### src/rtl/fetch_redirect_ctrl.sv
// Fetch PC owner: picks sequential, jump or taken-branch target each cycle,
// tracks one outstanding not-taken-predicted branch and pulses flush on redirect.
module fetch_redirect_ctrl #(
  parameter logic [31:0] RESET_PC = 32'h0000_0000,
  parameter int          TAG_W    = 5,
  parameter int          CNT_W    = 16
) (
  input  logic             clk,
  input  logic             rst,
  input  logic             fetch_ready,
  output logic             fetch_valid,
  output logic [31:0]      fetch_pc,
  output logic             flush,
  input  logic             jmp_valid,
  input  logic [31:0]      jmp_target,
  input  logic             br_dispatch,
  input  logic [TAG_W-1:0] br_tag,
  output logic             br_busy,
  input  logic             rs_valid,
  input  logic [TAG_W-1:0] rs_tag,
  input  logic             rs_taken,
  input  logic [31:0]      rs_target,
  output logic [CNT_W-1:0] jmp_cnt,
  output logic [CNT_W-1:0] mispred_cnt
);

  // state   | meaning
  // IDLE    | out of reset, no fetch yet
  // RUN     | fetching, no branch outstanding
  // BR_PEND | fetching, one branch outstanding
  // FLUSH   | redirect cycle, IFQ discards, fetch_pc holds the new target
  typedef enum logic [1:0] {IDLE, RUN, BR_PEND, FLUSH} state_t;

  state_t           state, state_nxt;
  logic [31:0]      pc_nxt;
  logic             pend, pend_nxt;
  logic [TAG_W-1:0] tag_q, tag_nxt;
  logic [CNT_W-1:0] jmp_cnt_nxt, mispred_cnt_nxt;
  logic             active, tag_hit, take, nt_hit, redirect;

  function automatic logic [CNT_W-1:0] sat_inc(input logic [CNT_W-1:0] c);
    return (&c) ? c : c + 1'b1;
  endfunction

  assign active      = (state != IDLE);
  assign tag_hit     = active & pend & rs_valid & (rs_tag == tag_q);
  assign take        = tag_hit & rs_taken;
  assign nt_hit      = tag_hit & ~rs_taken;
  assign redirect    = active & (take | jmp_valid);
  assign fetch_valid = (state == RUN) || (state == BR_PEND);
  assign flush       = (state == FLUSH);
  assign br_busy     = pend;

  always_comb begin
    state_nxt       = state;
    pc_nxt          = fetch_pc;
    pend_nxt        = pend;
    tag_nxt         = tag_q;
    jmp_cnt_nxt     = jmp_cnt;
    mispred_cnt_nxt = mispred_cnt;
    if (!active) begin
      state_nxt = RUN;
    end else begin
      // a dispatch while busy is ignored so the held tag survives
      if (!pend && br_dispatch) begin
        pend_nxt = 1'b1;
        tag_nxt  = br_tag;
      end else if (nt_hit) begin
        pend_nxt = 1'b0;
      end
      if (take) begin
        pc_nxt          = {rs_target[31:2], 2'b00};
        pend_nxt        = 1'b0;
        mispred_cnt_nxt = sat_inc(mispred_cnt);
      end else if (jmp_valid) begin
        pc_nxt      = {jmp_target[31:2], 2'b00};
        jmp_cnt_nxt = sat_inc(jmp_cnt);
      end else if (fetch_valid && fetch_ready) begin
        pc_nxt = fetch_pc + 32'd4;
      end
      if (redirect)      state_nxt = FLUSH;
      else if (pend_nxt) state_nxt = BR_PEND;
      else               state_nxt = RUN;
    end
  end

  always_ff @(posedge clk or posedge rst) begin
    if (rst) begin
      state       <= IDLE;
      fetch_pc    <= RESET_PC;
      pend        <= 1'b0;
      tag_q       <= '0;
      jmp_cnt     <= '0;
      mispred_cnt <= '0;
    end else begin
      state       <= state_nxt;
      fetch_pc    <= pc_nxt;
      pend        <= pend_nxt;
      tag_q       <= tag_nxt;
      jmp_cnt     <= jmp_cnt_nxt;
      mispred_cnt <= mispred_cnt_nxt;
    end
  end

endmodule

### config.mk
export PLATFORM = ihp-sg13g2
export DESIGN_NAME = fetch_redirect_ctrl
export DESIGN_NICKNAME = d
export VERILOG_FILES = /design/src/rtl/fetch_redirect_ctrl.sv
export SDC_FILE = /design/constraint.sdc
export NUM_CORES = 1
export LEC_CHECK = 0
export BUFFER_PORTS_ARGS = -buffer_cell sg13g2_buf_2
export CAP_MARGIN = 10
export CORE_MARGIN = 20
export CORE_UTILIZATION = 53
export DETAILED_ROUTE_END_ITERATION = 7
export PLACE_DENSITY = 0.83
export SETUP_SLACK_MARGIN = 0.5
export SLEW_MARGIN = 20
export SYNTH_ARGS = -nofsm -noshare
export SYNTH_HDL_FRONTEND = slang
export SYNTH_SLANG_ARGS = --single-unit
### constraint.sdc
create_clock -name clk -period 2.2 [get_ports clk]
set_input_delay 0.33 -clock clk [delete_from_list [all_inputs] [get_ports clk]]
set_output_delay 0.33 -clock clk [all_outputs]
set_load 0.01 [all_outputs]
==> results of run 1 <==
## routing by layer
layer / GRT usage [%] / routed length, um / vias to the layer above
Metal1: - / - / 2070
Metal2: 26.11 / 10140 / 1883
Metal3: 13.66 / 7490 / 134
Metal4: 0 / 694 / 3
Metal5: 0 / 14 / -
## where the power goes
part | switching (uW) | internal [uW]
combinational | 609 | 557
sequential | 292 | 2230
clock | 367 | 561
total | 1270 | 3340
## final cells by class
| type | count | area share (%) |
|---|---|---|
| Clock buffer | 17 | 4.200 |
| Clock inverter | 10 | 0.5833 |
| Inverter | 10 | 0.6028 |
| Multi-Input combinational cell | 356 | 40.33 |
| Sequential cell | 70 | 36.75 |
| Tie cell | 2 | 0.1556 |
| Timing Repair Buffer | 187 | 17.38 |
## repair_timing
action,4_1_cts,5_1_grt
endpoints found under the setup margin,0,19
resized for setup,0,2
setup buffers,0,6
## per-stage QoR
| stage | area (sq um) | worst slack, ps | power (uW) | utilization, % |
|---|---|---|---|---|
| after global placement | 8827 | 441.6 | 3628 | 65.39 |
| final | 9331 | 597.4 | 4613 | 69.13 |
| after CTS | 9273 | 504.0 | 4617 | 68.70 |
| after global routing | 9331 | 426.0 | 4821 | 69.13 |
| after detailed placement | 8827 | 357.0 | 3682 | 65.39 |
| after floorplan | 7544 | 795.5 | 3167 | - |
## cells in the mapped netlist (12+ instances only)
| library cell | count |
|---|---|
| nand2b_1 | 12 |
| nor2_1 | 28 |
| a21o_1 | 20 |
| nand2_1 | 41 |
| and2_1 | 12 |
| a21oi_1 | 25 |
| nand4_1 | 21 |
| buf_1 | 16 |
| dfrbpq_1 | 70 |
| xnor2_1 | 34 |
| nand3_1 | 30 |
| o21ai_1 | 53 |
## cell families after synthesis
logic type | after synthesis | share of synthesized area [%]
XOR/XNOR | 44 | 8.476
buffers and inverters | 40 | 4.623
AO/OA/AOI/OAI | 116 | 15.74
other | 1 | 0.09632
flip-flops | 70 | 45.51
AND/OR/NAND/NOR | 186 | 23.14
multiplexers | 10 | 2.408
## worst max-delay path by stage
| stage | startpoint | endpoint | slack [ps] | cells past startpoint |
|---|---|---|---|---|
| final | fetch_pc[3]$_DFFE_PP0P_ | fetch_pc[31]$_DFFE_PP0P_ | 600 | 8 |
| after CTS | fetch_pc[3]$_DFFE_PP0P_ | fetch_pc[31]$_DFFE_PP0P_ | 500 | 7 |
| after detailed placement | rs_tag[1] | fetch_pc[21]$_DFFE_PP0P_ | 360 | 9 |
| after floorplan | rs_tag[1] | mispred_cnt[13]$_DFFE_PP0P_ | 800 | 7 |
| after global placement | rs_tag[1] | fetch_pc[21]$_DFFE_PP0P_ | 440 | 9 |
| after global routing | fetch_pc[3]$_DFFE_PP0P_ | fetch_pc[31]$_DFFE_PP0P_ | 430 | 8 |
## critical path: cells and delay by family, from the launching register on
family	cells	cell delay, ps
AOI/OAI and AO/OA	1	60
xor gates and xnor gates	1	120
buffers and inverters	2	320
DFF	1	250
and+or+nand+nor	4	730
## state kept, by name, summed over array words and instances, names as in the netlist
name and count:
br_busy 1, fetch_pc 30, jmp_cnt 16, mispred_cnt 16, state 2, tag_q 5
==> flow_metrics.tcl, run 1 <==
set metrics [dict create \
    status "finished, violations left" \
    violations "fanout limit" \
    worst_path_most_repeated_cell "nand4_1" \
    drc 0 \
    drt_iter0_drc 265 \
    drive_gt1_share_pct 26.99 \
    antenna_left 0 \
    hold_class "input pin to flop" \
    nNetsFinal 725 \
    r2r_slack_ps 600 \
    grt_max_degree 17 \
    finalSetupViolCount 0 \
    track_usage_pct 9.569 \
    holdPathEnd "fetch_pc[11]$_DFFE_PP0P_" \
    clk_path_buf_depth 2 \
    rr_endpoint "fetch_pc[31]$_DFFE_PP0P_" \
    first_pass_iters 5 \
    numCtsBuffers 17 \
    grt_pass1_wl_mm 27.71 \
    hold_viol 0 \
    vias 4090 \
    cp-start-kind "flop" \
    regArea_sq_mm 0.003429 \
    antenna_found_initial 0 \
    core_sq_mm 0.01350 \
    leakage_uw 0.3106 \
    fin_crit_sh_pct 72.85 \
    tritoncts "built" \
    critPathKind "flop to flop" \
    rsz0062_at_grt "yes" \
    finalSetupTns_ps 0 \
    fmax_mhz 624.0 \
    tap_cells 0 \
    yosys_warnings 1 \
    worstPathMaxFanout 8 \
    fill_cells 694 \
    reg2reg_from "fetch_pc[3]$_DFFE_PP0P_" \
    tightest_slew_ps 422.8 \
    die_height_um 159.2 \
    clock_latency_ps 330 \
    worst_ep_required_time_ps 2410 \
    clock_tree.htree_level_count 4 \
    diodes 0 \
    min_from "rs_target[11]" \
    grt.overflow.total 0 \
    cts.clk_slew.worst_paths_ps 30 \
    max_stage_delay_ps 250 \
    layout_common_cells "buf_2, dfrbpq_1, o21ai_1" \
    synth_top_area_share_pct 45.51 \
    yosysTopAreaCell "dfrbpq_1" \
    yosysSeqAreaShare_pct 45.51 \
    period_needed_ps 1603 \
    hpwl_mm 14.50 \
    start_util_pct 55.82 \
    dieArea_sq_mm 0.02536 \
    stdcell_count 652 \
    worstPathCellList "nand4_1 > nor4_2 > buf_2 > buf_1 > nand4_1 > nor3_2 > xnor2_1 > o21ai_1" \
    ys.flop_type "dfrbpq_1" \
    clockRootBuffer "buf_4" \
    max_cap_viol_count 0 \
    synth_cell_types 35 \
    hold_depth 3 \
    ys_seq_elements 70 \
    num_rows 30 \
    cts_sinks 70 \
    first_global_vias 3968 \
    final_common_cell "buf_2" \
    end_kind "flop" \
    synth_cells 467 \
    dp_cells 619 \
    port_buffers 141 \
    ios 148 \
    drv_slew 0 \
    gp_congestion 0.5842 \
    holdWs_ps 163.9 \
    worstPathArrival_ps 1810 \
    reg2reg_depth 8 \
    crit_slowest_cell "dfrbpq_1" \
    fin_worst_skew_ps 5.104 \
    synth_area_leaders "dfrbpq_1, xnor2_1, o21ai_1, nand2_1, nand3_1" \
    multiInputGateArea_sq_mm 0.003763 \
    maxSlewHeadroom_pct 83.14 \
    syn_avg_cell_area_sq_um 16.14 \
    fp.dieW_um 159.2 \
    synth_area_sq_mm 0.007535 \
    wl_mm 18.34 \
    power.density_mw_per_mm2 494.3 \
    max-vdd-ir-drop_v 0.006672 \
    wl_per_cell_um 28.13 \
    fanout_violations 1 \
    syn_to_final_growth_pct 23.84 \
    vias_per_cell 6.273 \
    ctsHoldBuffers 0 \
]
No activity file was read; power rests on OpenSTA's default activity.
==> run 2, diff against run 1 <==
- CORE_UTILIZATION: 53 -> 48
- PLACE_DENSITY: 0.83 -> 0.79
- clock period: 2.2 -> 1.3 ns (I/O delays scaled with it)
==> flow_metrics.tcl, run 2 (synthesis results as in run 1) <==
set metrics [dict create \
    top_register "fetch_pc" \
    end_kind "flop" \
    crit_slowest_cell "nand4_1" \
    port_buffers 141 \
    cts.clk_slew.worst_paths_ps 30 \
    wl_mm 23.15 \
    period_needed_ps 1449 \
    reg2reg_from "fetch_pc[2]$_DFFE_PP0P_" \
    worstPathMaxFanout 4 \
    power_frac_seq_pct 42.2 \
    nNetsFinal 833 \
    min_from "rs_target[11]" \
    drive_gt1_share_pct 48.24 \
    regArea_sq_mm 0.003551 \
    max_stage_delay_ps 210 \
    dp_cells 664 \
    worstPathCellList "nand4_1 > nor4_2 > buf_4 > buf_1 > buf_8 > nand2_2 > o21ai_1 > a221oi_1 > a21o_1" \
    p_sw_uw 2728 \
    stdcell_count 765 \
    vias_per_cell 6.256 \
    fanout_violations 1 \
    start_util_pct 49.92 \
    cp_num_buf_inv 3 \
    hold_class "input pin to flop" \
    antenna_left 0 \
    fmax_mhz 690.0 \
    layout_common_cells "buf_2, buf_8, buf_1" \
    die_height_um 165.3 \
    p_int_uw 7493 \
    fp.dieW_um 165.3 \
    grt_max_degree 17 \
    finalSetupViolCount 29 \
    switching_share_pct 26.69 \
    antenna_found_initial 0 \
    design_area_sq_mm 0.01223 \
    drv_slew 0 \
    final_common_cell "buf_2" \
    worstPathArrival_ps 1660 \
    cts_sinks 70 \
    core_sq_mm 0.01510 \
    wl_per_cell_um 30.26 \
    power.density_mw_per_mm2 836.0 \
    leakage_uw 0.3295 \
    grt.overflow.total 0 \
    hold_depth 3 \
    maxSlewHeadroom_pct 90.35 \
    tap_cells 0 \
    p_clk_share_pct 16.0 \
    fin_crit_sh_pct 111.5 \
    syn_to_final_growth_pct 62.24 \
    grt_pass1_wl_mm 31.29 \
    num_rows 32 \
    reg2reg_depth 9 \
    track_usage_pct 10.15 \
    critical_path.top_delay_family "simple AND/OR/NAND/NOR gates" \
    ios 148 \
    drt_iter0_drc 419 \
    critPathKind "flop to flop" \
    setup_ws_ps -149.3 \
    finalSetupTns_ps -1259 \
    holdPathEnd "fetch_pc[11]$_DFFE_PP0P_" \
    diodes 0 \
    drc 0 \
    tritoncts "built" \
    dieArea_sq_mm 0.02732 \
    status "finished, violations left" \
    ctsHoldBuffers 0 \
    clock_tree.htree_level_count 4 \
    numCtsBuffers 17 \
    clockRootBuffer "buf_4" \
    clk_path_buf_depth 2 \
    top_regs "fetch_pc (30), jmp_cnt (16), mispred_cnt (16)" \
    multiInputGateArea_sq_mm 0.003975 \
    largest_register_ffs 30 \
    rr_endpoint "fetch_pc[12]$_DFFE_PP0P_" \
    fin_worst_skew_ps 6.891 \
    dpl_cell_area_sq_mm 0.009368 \
    comb_power_share_pct 41.8 \
    vias 4786 \
    max_cap_viol_count 0 \
    r2r_slack_ps -150 \
    gp_congestion 0.5660 \
    rsz0062_at_grt "yes" \
    hold_viol 0 \
    fill_cells 518 \
    max-vdd-ir-drop_v 0.01710 \
    first_pass_iters 4 \
    hpwl_mm 15.43 \
    violations "fanout limit, setup timing" \
    tightest_slew_ps 242.0 \
    first_global_vias 4571 \
    cp-start-kind "flop" \
    worst_ep_required_time_ps 1510 \
    place_ws_ps -157.2 \
    clock_latency_ps 340 \
]
## run 2: area by class of cell
| class | instances | share of cell area (%) |
|---|---|---|
| sequential | 70 | 29.04 |
| multi-input combinational | 356 | 32.52 |
| inverter | 10 | 0.5046 |
| tie | 2 | 0.1187 |
| clock buffer | 22 | 3.503 |
| clock inverter | 10 | 0.4452 |
| timing repair buffer | 295 | 33.87 |
## run 2: tightest hold or removal path: cells and delay by family
kind | cells | cell delay, ps
buffers and inverters | 1 | 60
and+or+nand+nor | 1 | 30
AOI/OAI and AO/OA | 1 | 40
## run 2: per-stage QoR
step / power [uW] / hold WS [ps] / util [%]
after global routing: 10600 / 16.26 / 80.99
after global placement: 6407 / 272.6 / 62.06
after CTS: 9239 / 20.98 / 74.94
after floorplan: 5454 / 275.5 / -
final: 10220 / 33.23 / 80.99
after detailed placement: 6496 / 273.2 / 62.06
## run 2: repair_timing
action	in CTS	in global routing
endpoints found under the setup margin	135	135
setup buffers	44	25
resized for setup	167	82
pin swaps	54	43
## run 2: worst max path at each step
stage                                       start                  endpoint  slack, ps  cells after the start
after floorplan           fetch_pc[2]$_DFFE_PP0P_  fetch_pc[19]$_DFFE_PP0P_         50                      8
after global placement                  rs_tag[2]  fetch_pc[24]$_DFFE_PP0P_        -50                     10
after detailed placement                rs_tag[2]   jmp_cnt[10]$_DFFE_PP0P_       -160                      9
after CTS                 fetch_pc[2]$_DFFE_PP0P_  fetch_pc[17]$_DFFE_PP0P_         -9                      8
after global routing      fetch_pc[2]$_DFFE_PP0P_  fetch_pc[16]$_DFFE_PP0P_       -220                      8
final                     fetch_pc[2]$_DFFE_PP0P_  fetch_pc[12]$_DFFE_PP0P_       -150                      9
## run 2: layer usage
metal	wire length, um	global-route usage (%)	vias up
Metal1	-	-	2301
Metal2	12380	27.06	2215
Metal3	9358	14.76	270
Metal4	1414	0.2187	0
Metal5	0	0	-
## run 2: power by group through the flow
stage / Clock [uW] / Combinational [uW] / Sequential [uW]
finish: 1640 / 4270 / 4310
global route: 1740 / 4510 / 4350
CTS: 1640 / 3350 / 4240
detailed placement: 0 / 2330 / 4160
global placement: 0 / 2270 / 4130
floorplan: 0 / 1170 / 4290
==> run 3, diff against run 2 <==
- TNS_END_PERCENT: not set -> 50
==> flow_metrics.tcl, run 3 (synthesis results as in run 1) <==
set metrics [dict create \
    hpwl_mm 15.33 \
    clock_latency_ps 340 \
    end_kind "flop" \
    grt_pass1_wl_mm 30.37 \
    p_int_uw 6983 \
    place_ws_ps -270.8 \
    status "finished, violations left" \
    fanout_violations 1 \
    core_sq_mm 0.01510 \
    hold_viol 0 \
    comb_power_share_pct 37.1 \
    leakage_uw 0.3497 \
    fin_util_pct 76.30 \
    hold_class "input pin to flop" \
    cp-start-kind "flop" \
    ctsHoldBuffers 0 \
    rsz0062_at_grt "yes" \
    max-vdd-ir-drop_v 0.01298 \
    p_clk_share_pct 16.9 \
    syn_to_final_growth_pct 52.85 \
    drive_gt1_share_pct 45.47 \
    power.density_mw_per_mm2 819.7 \
    cts.clk_slew.worst_paths_ps 30 \
    fin_crit_sh_pct 109.1 \
    max_cap_viol_count 0 \
    antenna_left 0 \
    fin_worst_skew_ps 4.473 \
    drc 0 \
    worstPathMaxFanout 3 \
    finalSetupViolCount 35 \
    setup_ws_ps -117.7 \
    switching_share_pct 26.03 \
    tap_cells 0 \
    ios 148 \
    grt_max_degree 17 \
    diodes 0 \
    fp.dieW_um 165.3 \
    finalSetupTns_ps -1013 \
    port_buffers 141 \
    die_height_um 165.3 \
    antenna_found_initial 0 \
    top_register "fetch_pc" \
    numCtsBuffers 17 \
    wl_mm 20.59 \
    gp_congestion 0.5490 \
    drv_slew 0 \
    power_frac_seq_pct 46.0 \
    first_global_vias 4376 \
    design_area_sq_mm 0.01152 \
    final_common_cell "buf_2" \
    first_pass_iters 5 \
    tightest_slew_ps 298.9 \
    violations "fanout limit, setup timing" \
    fmax_mhz 705.4 \
    worstPathArrival_ps 1630 \
    grt.overflow.total 0 \
    wl_per_cell_um 28.72 \
    num_rows 32 \
    nNetsFinal 790 \
    vias 4446 \
    start_util_pct 49.92 \
    p_sw_uw 2458 \
    clk_path_buf_depth 2 \
    dieArea_sq_mm 0.02732 \
    maxSlewHeadroom_pct 88.08 \
    tritoncts "built" \
    drt_iter0_drc 370 \
    clockRootBuffer "buf_4" \
    track_usage_pct 9.914 \
    power_uw 9442 \
    dpl_cell_area_sq_mm 0.009331 \
    layout_common_cells "buf_2, buf_8, dfrbpq_2" \
    vias_per_cell 6.201 \
    top_regs "fetch_pc (30), jmp_cnt (16), mispred_cnt (16)" \
    period_needed_ps 1418 \
    worst_ep_required_time_ps 1510 \
    clock_tree.htree_level_count 4 \
    critPathKind "flop to flop" \
    largest_register_ffs 30 \
    cts_sinks 70 \
]
-- run 3: cell types whose count changed in the layout (fill, tap and decap cells not counted), moves of 3 or more --
cell,change
buf_2,-9
nand2_1,+11
nor2_2,-5
buf_4,+3
buf_8,-13
nor2_1,+5
buf_1,-27
nand2_2,-11
-- run 3: per-stage QoR --
| stage | std cells | hold WS, ps |
|---|---|---|
| final | 717 | 27.43 |
| after global routing | 717 | 5.093 |
| after CTS | 707 | 1.859 |
| after detailed placement | 670 | 277.6 |
| after global placement | 670 | 276.7 |
| after floorplan | 468 | 289.7 |
-- run 3: power groups by stage --
stage	sequential (uW)	clock, uW	combinational, uW
detailed placement	4150	0	2310
CTS	4300	1610	3310
floorplan	4260	0	1100
finish	4340	1590	3500
global route	4400	1700	3740
global placement	4110	0	2240
-- run 3: worst max-delay path, cell delays in order, from the launching register on --
cell,delay (ps)
dfrbpq_1,190
xnor2_1,90
nand4_1,180
or4_1,270
buf_4,120
nor3_2,100
buf_2,120
nand3_1,100
xnor2_1,130
-- run 3: final timing paths --
check / depth (start not counted) / slack, ps / end / start
worst max-delay path: 8 / -120 / mispred_cnt[12]$_DFFE_PP0P_ / tag_q[1]$_DFFE_PP0P_
worst min-delay path: 3 / 30 / fetch_pc[10]$_DFFE_PP0P_ / rs_target[10]
worst max register to register: 8 / -120 / mispred_cnt[12]$_DFFE_PP0P_ / tag_q[1]$_DFFE_PP0P_
worst min register to register: 1 / 290 / jmp_cnt[3]$_DFFE_PP0P_ / jmp_cnt[3]$_DFFE_PP0P_
max in group asynchronous: 4 / 800 / fetch_pc[13]$_DFFE_PP0P_ / rst
min in group asynchronous: 2 / 90 / tag_q[4]$_DFFE_PP0P_ / rst
-- run 3: repair_timing --
action | 4_1_cts | 5_1_grt
pin swaps | 45 | 23
endpoints found under the setup margin | 135 | 135
gates resized for setup | 186 | 31
setup buffers | 10 | 10
-- run 3: final cells by class --
type	instances	area, sq um
sequential	70	3547
clock inverter	10	54.43
multi-input combinational	356	3905
timing repair buffer	252	3545
fill	613	3578
inverter	10	59.88
tie	2	14.52
clock buffer	17	391.9
-- run 3: layer usage --
layer   GRT usage [%]  wire length [um]
Metal5              0                30
Metal3          13.87              8053
Metal4         0.3365               882
Metal2          27.01             11630
